$ cat config.mk
export PLATFORM = ihp-sg13g2
export DESIGN_NAME = serial_subtractor_ctrl_flat
export DESIGN_NICKNAME = d
export VERILOG_FILES = /design/src/rtl/serial_subtractor_ctrl_if.sv /design/src/rtl/serial_subtractor_ctrl.sv /design/src/flat_wrapper.sv
export SDC_FILE = /design/constraint.sdc
export NUM_CORES = 1
export LEC_CHECK = 0
export ABC_CLOCK_PERIOD_IN_PS = 1200
export BUFFER_PORTS_ARGS = -buffer_cell sg13g2_buf_2
export CORE_AREA = 18 18 120 93
export CTS_CLUSTER_DIAMETER = 60
export CTS_CLUSTER_SIZE = 7
export DETAILED_ROUTE_END_ITERATION = 16
export DIE_AREA = 0 0 138 111
export PLACE_DENSITY_LB_ADDON = 0.3
export SYNTH_ARGS = -nofsm -noshare
export SYNTH_HDL_FRONTEND = slang
export SYNTH_SLANG_ARGS = --single-unit
$ cat constraint.sdc
create_clock -name clk -period 1.2 [get_ports clk]
set_input_delay 0.18 -clock clk [delete_from_list [all_inputs] [get_ports clk]]
set_output_delay 0.18 -clock clk [all_outputs]
set_load 0.02 [all_outputs]
$ cat src/rtl/serial_subtractor_ctrl_if.sv
// Request/response bundle for serial_subtractor_ctrl.
// With SERSUB_OVF_EN defined, the bundle also carries the signed-overflow flag ovf.
interface serial_subtractor_ctrl_if #(
    parameter int WIDTH = 8
);
    logic             start;
    logic [WIDTH-1:0] a;
    logic [WIDTH-1:0] b;
    logic             busy;
    logic             done;
    logic [WIDTH-1:0] diff;
    logic             borrow;
`ifdef SERSUB_OVF_EN
    logic             ovf;

    modport master (output start, a, b, input busy, done, diff, borrow, ovf);
    modport slave  (input start, a, b, output busy, done, diff, borrow, ovf);
`else
    modport master (output start, a, b, input busy, done, diff, borrow);
    modport slave  (input start, a, b, output busy, done, diff, borrow);
`endif
endinterface

$ cat src/rtl/serial_subtractor_ctrl.sv
// Bit-serial A-B controller: one bit per cycle, LSB first, through two half subtractors.
// Optional SERSUB_OVF_EN adds a registered signed-overflow flag.
module serial_subtractor_ctrl #(
    parameter int WIDTH = 8
) (
    input  logic                    clk,
    input  logic                    rst_n,
    serial_subtractor_ctrl_if.slave bus
);
    localparam int CNT_W = $clog2(WIDTH);

    typedef enum logic [1:0] {IDLE, RUN, DONE} state_t;

    state_t             state_q, state_d;
    logic [WIDTH-1:0]   a_sh_q, a_sh_d;
    logic [WIDTH-1:0]   b_sh_q, b_sh_d;
    logic [WIDTH-1:0]   res_sh_q, res_sh_d;
    logic [WIDTH-1:0]   diff_q, diff_d;
    logic               bflop_q, bflop_d;
    logic               borrow_q, borrow_d;
    logic [CNT_W-1:0]   cnt_q, cnt_d;

    logic d1, b1, d, b2, bout;
    logic [WIDTH-1:0] res_next;

    // Full-subtractor slice: two half subtractors plus an OR on the borrows.
    always_comb begin
        d1       = a_sh_q[0] ^ b_sh_q[0];
        b1       = ~a_sh_q[0] & b_sh_q[0];
        d        = d1 ^ bflop_q;
        b2       = ~d1 & bflop_q;
        bout     = b1 | b2;
        res_next = {d, res_sh_q[WIDTH-1:1]};
    end

`ifdef SERSUB_OVF_EN
    // Operand MSBs are shifted out during RUN, so they are kept aside at accept.
    logic a_msb_q, a_msb_d;
    logic b_msb_q, b_msb_d;
    logic ovf_q, ovf_d;
`endif

    always_comb begin
        state_d  = state_q;
        a_sh_d   = a_sh_q;
        b_sh_d   = b_sh_q;
        res_sh_d = res_sh_q;
        diff_d   = diff_q;
        bflop_d  = bflop_q;
        borrow_d = borrow_q;
        cnt_d    = cnt_q;
`ifdef SERSUB_OVF_EN
        a_msb_d  = a_msb_q;
        b_msb_d  = b_msb_q;
        ovf_d    = ovf_q;
`endif
        case (state_q)
            IDLE: begin
                if (bus.start) begin
                    a_sh_d  = bus.a;
                    b_sh_d  = bus.b;
                    bflop_d = 1'b0;
                    cnt_d   = '0;
`ifdef SERSUB_OVF_EN
                    a_msb_d = bus.a[WIDTH-1];
                    b_msb_d = bus.b[WIDTH-1];
`endif
                    state_d = RUN;
                end
            end
            RUN: begin
                a_sh_d   = a_sh_q >> 1;
                b_sh_d   = b_sh_q >> 1;
                res_sh_d = res_next;
                bflop_d  = bout;
                cnt_d    = cnt_q + 1'b1;
                if (cnt_q == CNT_W'(WIDTH-1)) begin
                    diff_d   = res_next;
                    borrow_d = bout;
`ifdef SERSUB_OVF_EN
                    ovf_d    = (a_msb_q != b_msb_q) && (d != a_msb_q);
`endif
                    state_d  = DONE;
                end
            end
            DONE:    state_d = IDLE;
            default: state_d = IDLE;
        endcase
    end

    always_ff @(posedge clk or negedge rst_n) begin
        if (!rst_n) begin
            state_q  <= IDLE;
            a_sh_q   <= '0;
            b_sh_q   <= '0;
            res_sh_q <= '0;
            diff_q   <= '0;
            bflop_q  <= 1'b0;
            borrow_q <= 1'b0;
            cnt_q    <= '0;
        end else begin
            state_q  <= state_d;
            a_sh_q   <= a_sh_d;
            b_sh_q   <= b_sh_d;
            res_sh_q <= res_sh_d;
            diff_q   <= diff_d;
            bflop_q  <= bflop_d;
            borrow_q <= borrow_d;
            cnt_q    <= cnt_d;
        end
    end

`ifdef SERSUB_OVF_EN
    always_ff @(posedge clk or negedge rst_n) begin
        if (!rst_n) begin
            a_msb_q <= 1'b0;
            b_msb_q <= 1'b0;
            ovf_q   <= 1'b0;
        end else begin
            a_msb_q <= a_msb_d;
            b_msb_q <= b_msb_d;
            ovf_q   <= ovf_d;
        end
    end

    assign bus.ovf = ovf_q;
`endif

    assign bus.busy   = (state_q != IDLE);
    assign bus.done   = (state_q == DONE);
    assign bus.diff   = diff_q;
    assign bus.borrow = borrow_q;
endmodule

$ cat src/flat_wrapper.sv
// flat-port wrapper written by rule: the top's interface ports become plain ports
module serial_subtractor_ctrl_flat 
#(
    parameter int WIDTH = 8
)
  (clk, rst_n, bus_start, bus_a, bus_b, bus_busy, bus_done, bus_diff, bus_borrow);
  serial_subtractor_ctrl_if #(.WIDTH(WIDTH)) bus_i ();
  input  logic clk;
  input  logic rst_n;
  input wire logic [$bits(bus_i.start)-1:0] bus_start;
  input wire logic [$bits(bus_i.a)-1:0] bus_a;
  input wire logic [$bits(bus_i.b)-1:0] bus_b;
  output wire logic [$bits(bus_i.busy)-1:0] bus_busy;
  output wire logic [$bits(bus_i.done)-1:0] bus_done;
  output wire logic [$bits(bus_i.diff)-1:0] bus_diff;
  output wire logic [$bits(bus_i.borrow)-1:0] bus_borrow;
  assign bus_i.start = bus_start;
  assign bus_i.a = bus_a;
  assign bus_i.b = bus_b;
  assign bus_busy = bus_i.busy;
  assign bus_done = bus_i.done;
  assign bus_diff = bus_i.diff;
  assign bus_borrow = bus_i.borrow;
  serial_subtractor_ctrl #(.WIDTH(WIDTH)) u_core (.clk(clk), .rst_n(rst_n), .bus(bus_i));
endmodule
==> results.cfg, run 1 <==
[status]
outcome = completed

[floorplanning]
core_mm2 = 0.00731
start_util_pct = 43.3
die_h_um = 111
rows = 19
ioPinCount = 30
die-area_mm2 = 0.0153
taps = 0
die_width_um = 138

[cells_and_area]
layout-drive-gt1-share_pct = 24.0
nets = 198
nFillCells = 414
insertedDiodeCount = 0
syn_to_final_growth_pct = 12.8
fin_util_pct = 48.9

[clocking]
clk_path_buf_depth = 2
clkLatencyLatePin_ps = 230
cts.htree.levels = 3
cts_tree = done
cts-root-buf = buf_4
post_cts.repair.setup_buffers = 0
clkTransAtPathRegs_ps = 40
clock-sinks = 38
ctsHoldBuffers = 0
numCtsBuffers = 9

[synthesis]
synth_area_per_cell_um2 = 24.7
synth_warnings = 1
syn-num-nets = 147
synth_top_area_cell = dfrbpq_1
seq_area_frac_synth_pct = 58.8
synth_most_common_cell = mux2_1
ys_types = 20
syn_area_mm2 = 0.00317
syn_inst = 128
synth_commonest_cells = mux2_1 (45), dfrbpq_1 (38), o21ai_1 (11)
ys.flop_type = dfrbpq_1
synth-seq-cells = 38
yosys.area.top_type_share_pct = 58.8
yosys-top-cells-area = dfrbpq_1 (59%), mux2_1 (26%), buf_8 (3.7%)

[worst_setup_path]
crit_required_ps = 1020
cp.arrival_ps = 910
crit_path_top_delay_cell = dfrbpq_1
worstPathCellList = buf_2 -> buf_1 -> nor2b_1 -> buf_2
cp-end-kind = primary output
cp_num_buf_inv = 3
cpMostUsedCell = buf_2
start_kind = flop
worst-path-max-fanout = 8
crit_type = reg2out
path_delay_family = buffers and inverters
max_stage_delay_ps = 190

[pwr]
finalPower_w = 0.00472
ir_drop_uv = 4950
p_leak_nw = 255
power_density_mw_per_mm2 = 1320

[timing]
tightest_slew_ps = 228
fin_crit_sh_pct = 90.5
setup_viol = 0
rsz0062_at_grt = no
clock.fmax_mhz = 921
fin_crit_ps = 1090
tns_ps = 0
drv_fanout = 0
finalHoldViolCount = 0
relSlewSlack_pct = 90.9
timing.final.ws_setup_ps = 114
fin_skew_ps = 6.65
maxSlewViolCount = 0

[grt]
grt_use_total_pct = 4.78
grt_pass1_wl_mm = 7.88
grt.overflow.total = 0
metal2_usage_pct = 11.6
grt_max_degree = 9
antenna_found_initial = 0
grtUsagemetal4_pct = 0
grt_pass1_vias = 1220
grt.metal3_usage_pct = 7.99
busiest_layer = Metal2

[placement]
dpl.hpwl_mm = 3.69
place.gp.congestion = 0.510
port_buffers = 29
place_ws_ps = 72.0

[hold_path]
hp-class = in2reg

[route]
wl_metal2_mm = 2.64
vias = 1074
drtIter0Drc = 59
routedWlPerCell_um = 27.2
remaining_drc_errors = 0
routed_wl_mm = 4.87
via_per_inst = 6.00
wl_metal4_um = 15
wl_metal3_mm = 2.21
drtAntennaViolNets = 0
drtPass1Iterations = 3

[flow_run]
cap_violations = 0
## layer usage
metal / vias up / part of all wire [%]
Metal5: - / 0
Metal4: 0 / 0.31
Metal3: 4 / 45
Metal2: 491 / 54
Metal1: 579 / -
## worst register-to-register path, delay by kind of cell (launching register included)
kind / cells / stage delay, ps
buffers and inverters: 1 / 190
DFF: 1 / 270
muxes: 1 / 190
and+or+nand+nor: 2 / 280
## registers in the layout (all words and copies together) (netlist names)
signal / cells
u_core.b_sh_q: 8
u_core.state_q: 2
u_core.a_sh_q: 8
u_core.res_sh_q: 7
u_core.bus.borrow: 1
u_core.bflop_q: 1
u_core.bus.diff: 8
u_core.cnt_q: 3
## path summary, 6_finish.rpt
| kind | to | from | slack, ps | cells after the start |
|---|---|---|---|---|
| worst max-delay path | bus_done | u_core.state_q[1] | 110 | 4 |
| worst min-delay path | u_core.b_sh_q[7] | bus_b[7] | 130 | 3 |
| worst max register to register | u_core.bus.diff[1] | u_core.state_q[0] | 150 | 4 |
| worst min register to register | u_core.b_sh_q[7] | u_core.b_sh_q[7] | 310 | 2 |
| max in group asynchronous | u_core.bus.diff[2] | rst_n | 710 | 2 |
| min in group asynchronous | u_core.res_sh_q[5] | rst_n | 190 | 1 |
## layout make-up
type / instances / area [um^2] / share of cell area (%)
Inverter: 4 / 21.8 / 0.609
Clock inverter: 2 / 10.9 / 0.305
Multi-Input combinational cell: 79 / 1150 / 32.2
Sequential cell: 38 / 1860 / 52.1
Timing Repair Buffer: 47 / 397 / 11.1
Clock buffer: 9 / 131 / 3.66
## per-stage QoR
stage / cell area [um^2] / instances / hold WS [ps]
2_1_floorplan: 3170 / 128 / 269
3_3_place_gp: 3420 / 168 / 287
3_5_place_dp: 3420 / 168 / 296
4_1_cts: 3570 / 179 / 126
5_1_grt: 3570 / 179 / 118
6_report: 3570 / 179 / 132
## where the power goes
group,switching (W),internal (W),total (W)
Clock,0.000282,0.000279,0.000561
Sequential,0.000243,0.00253,0.00277
Combinational,0.000539,0.000846,0.00138
Total,0.00106,0.00366,0.00472
## repair_timing
| item | in CTS | in global routing |
|---|---|---|
| endpoints found under the setup margin | 0 | 4 |
| hold endpoints to repair | 0 | 0 |
| resized for setup | 0 | 2 |
## cells by family after synthesis
logic type | share of synthesized area, %
AND/OR/NAND/NOR | 4.98
flip-flops | 58.8
XOR/XNOR | 0.916
AO/OA/AOI/OAI | 4.47
buffers and inverters | 5.10
multiplexers | 25.8
## placed cells by master, fill, tap and decap left out
cell type	instances
mux2_1	45
dfrbpq_1	38
buf_2	31
buf_1	16
o21ai_1	11
buf_4	9
inv_1	6
or2_1	4
nor2b_1	4
nand2_1	3
a21oi_1	2
xnor2_1	2
nand2b_2	1
nor2_2	1
and2_1	1
a21o_1	1
nor3_2	1
nand4_1	1
nor2_1	1
a22oi_1	1
Note: power is estimated with default switching activity, not from simulation.
==> inputs of run 2 (changes only) <==
--- a/config.mk
+++ b/config.mk
@@ -5,13 +5,14 @@
 export SDC_FILE = /design/constraint.sdc
 export NUM_CORES = 1
 export LEC_CHECK = 0
+export ABC_AREA = 1
 export ABC_CLOCK_PERIOD_IN_PS = 1200
 export BUFFER_PORTS_ARGS = -buffer_cell sg13g2_buf_2
-export CORE_AREA = 18 18 120 93
+export CORE_AREA = 18 18 118 91
 export CTS_CLUSTER_DIAMETER = 60
-export CTS_CLUSTER_SIZE = 7
+export CTS_CLUSTER_SIZE = 6
 export DETAILED_ROUTE_END_ITERATION = 16
-export DIE_AREA = 0 0 138 111
+export DIE_AREA = 0 0 136 109
 export PLACE_DENSITY_LB_ADDON = 0.3
 export SYNTH_ARGS = -nofsm -noshare
 export SYNTH_HDL_FRONTEND = slang
==> results.cfg, run 2 <==
[grt]
grt_pass1_wl_mm = 8.27
grt_max_degree = 9
antenna_found_initial = 0
grt.overflow.total = 0
grt_use_total_pct = 5.05
grt_pass1_vias = 1425

[timing]
finalHoldViolCount = 0
fin_crit_ps = 995
tns_ps = 0
tightest_slew_ps = 219
clock.fmax_mhz = 1000
rsz0062_at_grt = no
drv_fanout = 0
setup_viol = 0
hold_ws_ps = 124
fin_crit_sh_pct = 82.9
timing.final.ws_setup_ps = 205
fin_skew_ps = 4.49
relSlewSlack_pct = 91.3
maxSlewViolCount = 0

[synthesis]
synth_top_area_cell = dfrbpq_1
yosys-top-cells-area = dfrbpq_1 (61%), a21oi_1 (11%), nand2_1 (9.5%)
synth-compound-area-share_pct = 14.6
synth_comb_area_leader = simple AND/OR/NAND/NOR gates
syn_inst = 189
synth_most_common_cell = nand2_1
synth_commonest_cells = nand2_1 (40), dfrbpq_1 (38), a21oi_1 (36)
syn_area_mm2 = 0.00305
ys_types = 13
synth_area_per_cell_um2 = 16.1
ys.flop_type = dfrbpq_1
seq_area_frac_synth_pct = 61.0
synth-seq-cells = 38
yosys.area.top_type_share_pct = 61.0
synthMuxAreaShare_pct = 0
synth_xor_xnor_area_share_pct = 0
syn-num-nets = 208
synth_warnings = 1
synthSimpleGateAreaFrac_pct = 18.1

[hold_path]
hp-class = in2reg

[route]
routedWlPerCell_um = 20.4
drtAntennaViolNets = 0
via_per_inst = 5.41
drtPass1Iterations = 4
remaining_drc_errors = 0
routed_wl_mm = 4.93
drtIter0Drc = 29
vias = 1309

[clocking]
clock-sinks = 38
post_cts.repair.setup_buffers = 0
cts-root-buf = buf_4
cts.htree.levels = 3
ctsResizeCount = 0
cts_tree = done
numCtsBuffers = 9
clkTransAtPathRegs_ps = 40
clkLatencyLatePin_ps = 220
ctsHoldBuffers = 0
clk_path_buf_depth = 2

[worst_setup_path]
crit_type = reg2reg
max_stage_delay_ps = 220
cp-end-kind = flop
crit_path_top_delay_cell = nor3_2
crit_required_ps = 1300
worst-path-max-fanout = 8
worstPathCellList = nand2_1 -> nor3_2 -> buf_1 -> nor2_1 -> a21oi_1
cp_num_buf_inv = 1
cp.arrival_ps = 1090
path_delay_family = simple AND/OR/NAND/NOR gates
start_kind = flop

[cells_and_area]
fin_area_mm2 = 0.00354
mostFrequentLayoutCell = nand2_1
layout-drive-gt1-share_pct = 18.2
layout_common_cells = nand2_1 (40), dfrbpq_1 (38), a21oi_1 (36)
nets = 261
insertedDiodeCount = 0
syn_to_final_growth_pct = 16.0

[placement]
post_dp_cell_area_mm2 = 0.00340
place_ws_ps = 195
port_buffers = 29
dpl.hpwl_mm = 3.85
place.gp.congestion = 0.484

[floorplanning]
die_width_um = 136
core_mm2 = 0.00714
start_util_pct = 42.7
rows = 19
die_h_um = 109
ioPinCount = 30
die-area_mm2 = 0.0148
taps = 0

[flow_run]
cap_violations = 0

[pwr]
ir_drop_uv = 13900
p_leak_nw = 238
power_density_mw_per_mm2 = 1320

[status]
outcome = completed
-- run 2: report_power, final --
group	switching (W)	internal, W
Clock	0.000272	0.000279
Combinational	0.000834	0.000507
Sequential	0.000197	0.00259
Total	0.00130	0.00337
-- run 2: kinds of logic (layout without fill, tap and decap cells) --
kind of cell    count (synthesis)  after routing
simple gates                   73             73
compound gates                 49             49
buf+inv                        29             82
flops                          38             38
-- run 2: routing by layer --
metal	track usage, %	routed length (um)	up-vias
Metal1	-	-	742
Metal2	11.0	2450	555
Metal3	9.30	2450	12
Metal4	0	27	0
Metal5	0	0	-
-- run 2: worst paths after layout --
kind                       slack (ps)          startpoint            endpoint  cells past startpoint
min in group asynchronous         170               rst_n  u_core.res_sh_q[3]                      1
max reg2reg                       200     u_core.cnt_q[0]  u_core.bus.diff[2]                      5
max                               200     u_core.cnt_q[0]  u_core.bus.diff[2]                      5
max in group asynchronous         680               rst_n   u_core.bus.borrow                      3
min                               120            bus_b[7]    u_core.b_sh_q[7]                      3
min reg2reg                       290  u_core.res_sh_q[1]  u_core.res_sh_q[1]                      2
-- run 2: final cells by class --
| class | instances | area (um^2) |
|---|---|---|
| Clock buffer | 9 | 131 |
| Clock inverter | 2 | 10.9 |
| Fill cell | 431 | 3600 |
| Inverter | 20 | 111 |
| Multi-Input combinational cell | 122 | 996 |
| Sequential cell | 38 | 1860 |
| Timing Repair Buffer | 51 | 428 |
-- run 2: metrics by stage --
| stage | cells | total power (W) | util (%) |
|---|---|---|---|
| after floorplan | 189 | 0.00371 | - |
| after global placement | 231 | 0.00413 | 47.6 |
| after detailed placement | 231 | 0.00417 | 47.6 |
| after CTS | 242 | 0.00472 | 49.6 |
| after global routing | 242 | 0.00503 | 49.6 |
| final | 242 | 0.00468 | 49.6 |
-- run 2: worst register-to-register path: cells and delay by family (launching register included) --
family	cells	stage delay, ps
DFF	1	210
buffers and inverters	1	200
and+or+nand+nor	3	400
AOI/OAI and AO/OA	1	60
==> inputs of run 3 (changes only) <==
--- a/config.mk
+++ b/config.mk
@@ -5,14 +5,14 @@
 export SDC_FILE = /design/constraint.sdc
 export NUM_CORES = 1
 export LEC_CHECK = 0
-export ABC_AREA = 1
-export ABC_CLOCK_PERIOD_IN_PS = 1200
+export ABC_AREA = 0
+export ABC_CLOCK_PERIOD_IN_PS = 1000
 export BUFFER_PORTS_ARGS = -buffer_cell sg13g2_buf_2
-export CORE_AREA = 18 18 118 91
+export CORE_AREA = 18 18 120 93
 export CTS_CLUSTER_DIAMETER = 60
 export CTS_CLUSTER_SIZE = 6
 export DETAILED_ROUTE_END_ITERATION = 16
-export DIE_AREA = 0 0 136 109
+export DIE_AREA = 0 0 138 111
 export PLACE_DENSITY_LB_ADDON = 0.3
 export SYNTH_ARGS = -nofsm -noshare
 export SYNTH_HDL_FRONTEND = slang
==> constraint.sdc (replaced) <==
create_clock -name clk -period 1 [get_ports clk]
set_input_delay 0.15 -clock clk [delete_from_list [all_inputs] [get_ports clk]]
set_output_delay 0.15 -clock clk [all_outputs]
set_load 0.02 [all_outputs]
==> results.cfg, run 3 (synthesis gave the netlist of run 1 again) <==
[pwr]
p_seq_share_pct = 57.6
p_leak_nw = 251
swShare_pct = 22.3
combPwrFrac_pct = 31.0
p_int_w = 0.00448
ir_drop_uv = 9430
finalPower_w = 0.00577
p_clk_share_pct = 11.4
p_sw_w = 0.00129
power_density_mw_per_mm2 = 1580

[flow_run]
cap_violations = 0

[timing]
fin_skew_ps = 2.05
tns_ps = 0
relSlewSlack_pct = 91.0
fin_crit_ps = 953
fin_crit_sh_pct = 95.3
finalHoldViolCount = 0
setup_viol = 0
clock.fmax_mhz = 1050
drv_fanout = 0
maxSlewViolCount = 0
tightest_slew_ps = 224
rsz0062_at_grt = yes
hold_ws_ps = 111

[cells_and_area]
mostFrequentLayoutCell = mux2_1
nFillCells = 415
layout-drive-gt1-share_pct = 28.5
syn_to_final_growth_pct = 15.5
insertedDiodeCount = 0
nets = 198
fin_area_mm2 = 0.00366
layout_common_cells = mux2_1 (45), dfrbpq_1 (38), buf_2 (33)

[clocking]
cts-root-buf = buf_4
clock-sinks = 38
clk_path_buf_depth = 2
ctsHoldBuffers = 0
clkLatencyLatePin_ps = 220
numCtsBuffers = 9
clkTransAtPathRegs_ps = 40
cts_tree = done
cts.htree.levels = 3

[route]
via_per_inst = 5.92
vias = 1059
drtIter0Drc = 46
drtAntennaViolNets = 0
routedWlPerCell_um = 27.0
drtPass1Iterations = 3
routed_wl_mm = 4.84
remaining_drc_errors = 0

[floorplanning]
die_width_um = 138
core_mm2 = 0.00731
die-area_mm2 = 0.0153
ioPinCount = 30
die_h_um = 111
start_util_pct = 43.3
rows = 19
taps = 0

[worst_setup_path]
max_stage_delay_ps = 190
crit_end = bus_done
startpoint = u_core.state_q[1]
worst-path-max-fanout = 7
crit_path_top_delay_cell = dfrbpq_1
rrSetupSlack_ps = 70
cp.arrival_ps = 800
rr_startpoint = u_core.state_q[0]
crit_required_ps = 850
crit_type = reg2out
cp-end-kind = primary output
worstPathCellList = buf_4 -> buf_8 -> nor2b_1 -> buf_2
start_kind = flop
reg2regPathDepth = 5
crit-reg2reg-capture = u_core.b_sh_q[4]

[placement]
place.gp.congestion = 0.507
post_dp_cell_area_mm2 = 0.00349
dpl.hpwl_mm = 3.86
port_buffers = 29

[grt]
grt.overflow.total = 0
grt_use_total_pct = 4.78
grt_pass1_wl_mm = 7.93
grt_pass1_vias = 1218
antenna_found_initial = 0
grt_max_degree = 9

[hold_path]
hp-class = in2reg

[status]
outcome = completed
-- run 3: cell types whose count changed in the layout (fill, tap and decap cells not counted), sizes merged, moves of 2 or more --
cell   before  now
a21oi      36    2
buf        60   56
inv        22    6
mux2        0   45
nand2      41    3
nand3       4    0
nor2       26    2
nor2b       0    4
o21ai      13   11
or2         0    4
xnor2       0    2
-- run 3: what timing repair did --
action | CTS | global route
endpoints found under the hold margin | 0 | 0
setup buffers | 0 | 0
gates resized for setup | 4 | 2
setup endpoints to repair | 2 | 12
-- run 3: final cells by class --
cell class	instances	area [um^2]	area share, %
multi-input cells	79	1140	31.3
inverters	4	21.8	0.595
clock inverters	2	10.9	0.298
repair buffers	47	488	13.3
flip-flops and latches	38	1860	50.9
clock buffers	9	131	3.57
-- run 3: worst min-delay path by stage --
stage / start / endpoint / cells past startpoint
after floorplan: rst_n / u_core.a_sh_q[0] / 0
after global placement: u_core.b_sh_q[7] / u_core.b_sh_q[7] / 2
after detailed placement: u_core.b_sh_q[7] / u_core.b_sh_q[7] / 2
after CTS: bus_b[7] / u_core.b_sh_q[7] / 3
after global routing: bus_b[7] / u_core.b_sh_q[7] / 3
final: bus_b[7] / u_core.b_sh_q[7] / 3
-- run 3: critical path: cells and delay by family (launching register included) --
kind,cells,cell delay (ps)
AND/OR/NAND/NOR,1,90
flip-flops,1,190
buffers and inverters,3,300
-- run 3: per-layer routing --
layer | vias to the layer above | GRT usage, % | wire (um)
Metal2 | 476 | 11.9 | 2710
Metal4 | 0 | 0 | 0
Metal1 | 583 | - | -
Metal5 | - | 0 | 0
Metal3 | 0 | 7.74 | 2120
-- run 3: power groups by stage --
| stage | logic (W) | registers [W] | clock network (W) |
|---|---|---|---|
| after detailed placement | 0.00178 | 0.00336 | 0 |
| after global placement | 0.00173 | 0.00333 | 0 |
| after global routing | 0.00195 | 0.00339 | 0.000741 |
| final | 0.00179 | 0.00332 | 0.000658 |
| after CTS | 0.00181 | 0.00334 | 0.000676 |
| after floorplan | 0.00135 | 0.00337 | 0 |
-- run 3: through the flow --
step | setup WS (ps) | cells | util (%)
after global placement | 83.3 | 168 | 47.8
final | 46.6 | 179 | 50.0
after global routing | -15.8 | 179 | 50.0
after CTS | 21.2 | 179 | 50.0
after detailed placement | 49.4 | 168 | 47.8
after floorplan | 121 | 128 | -
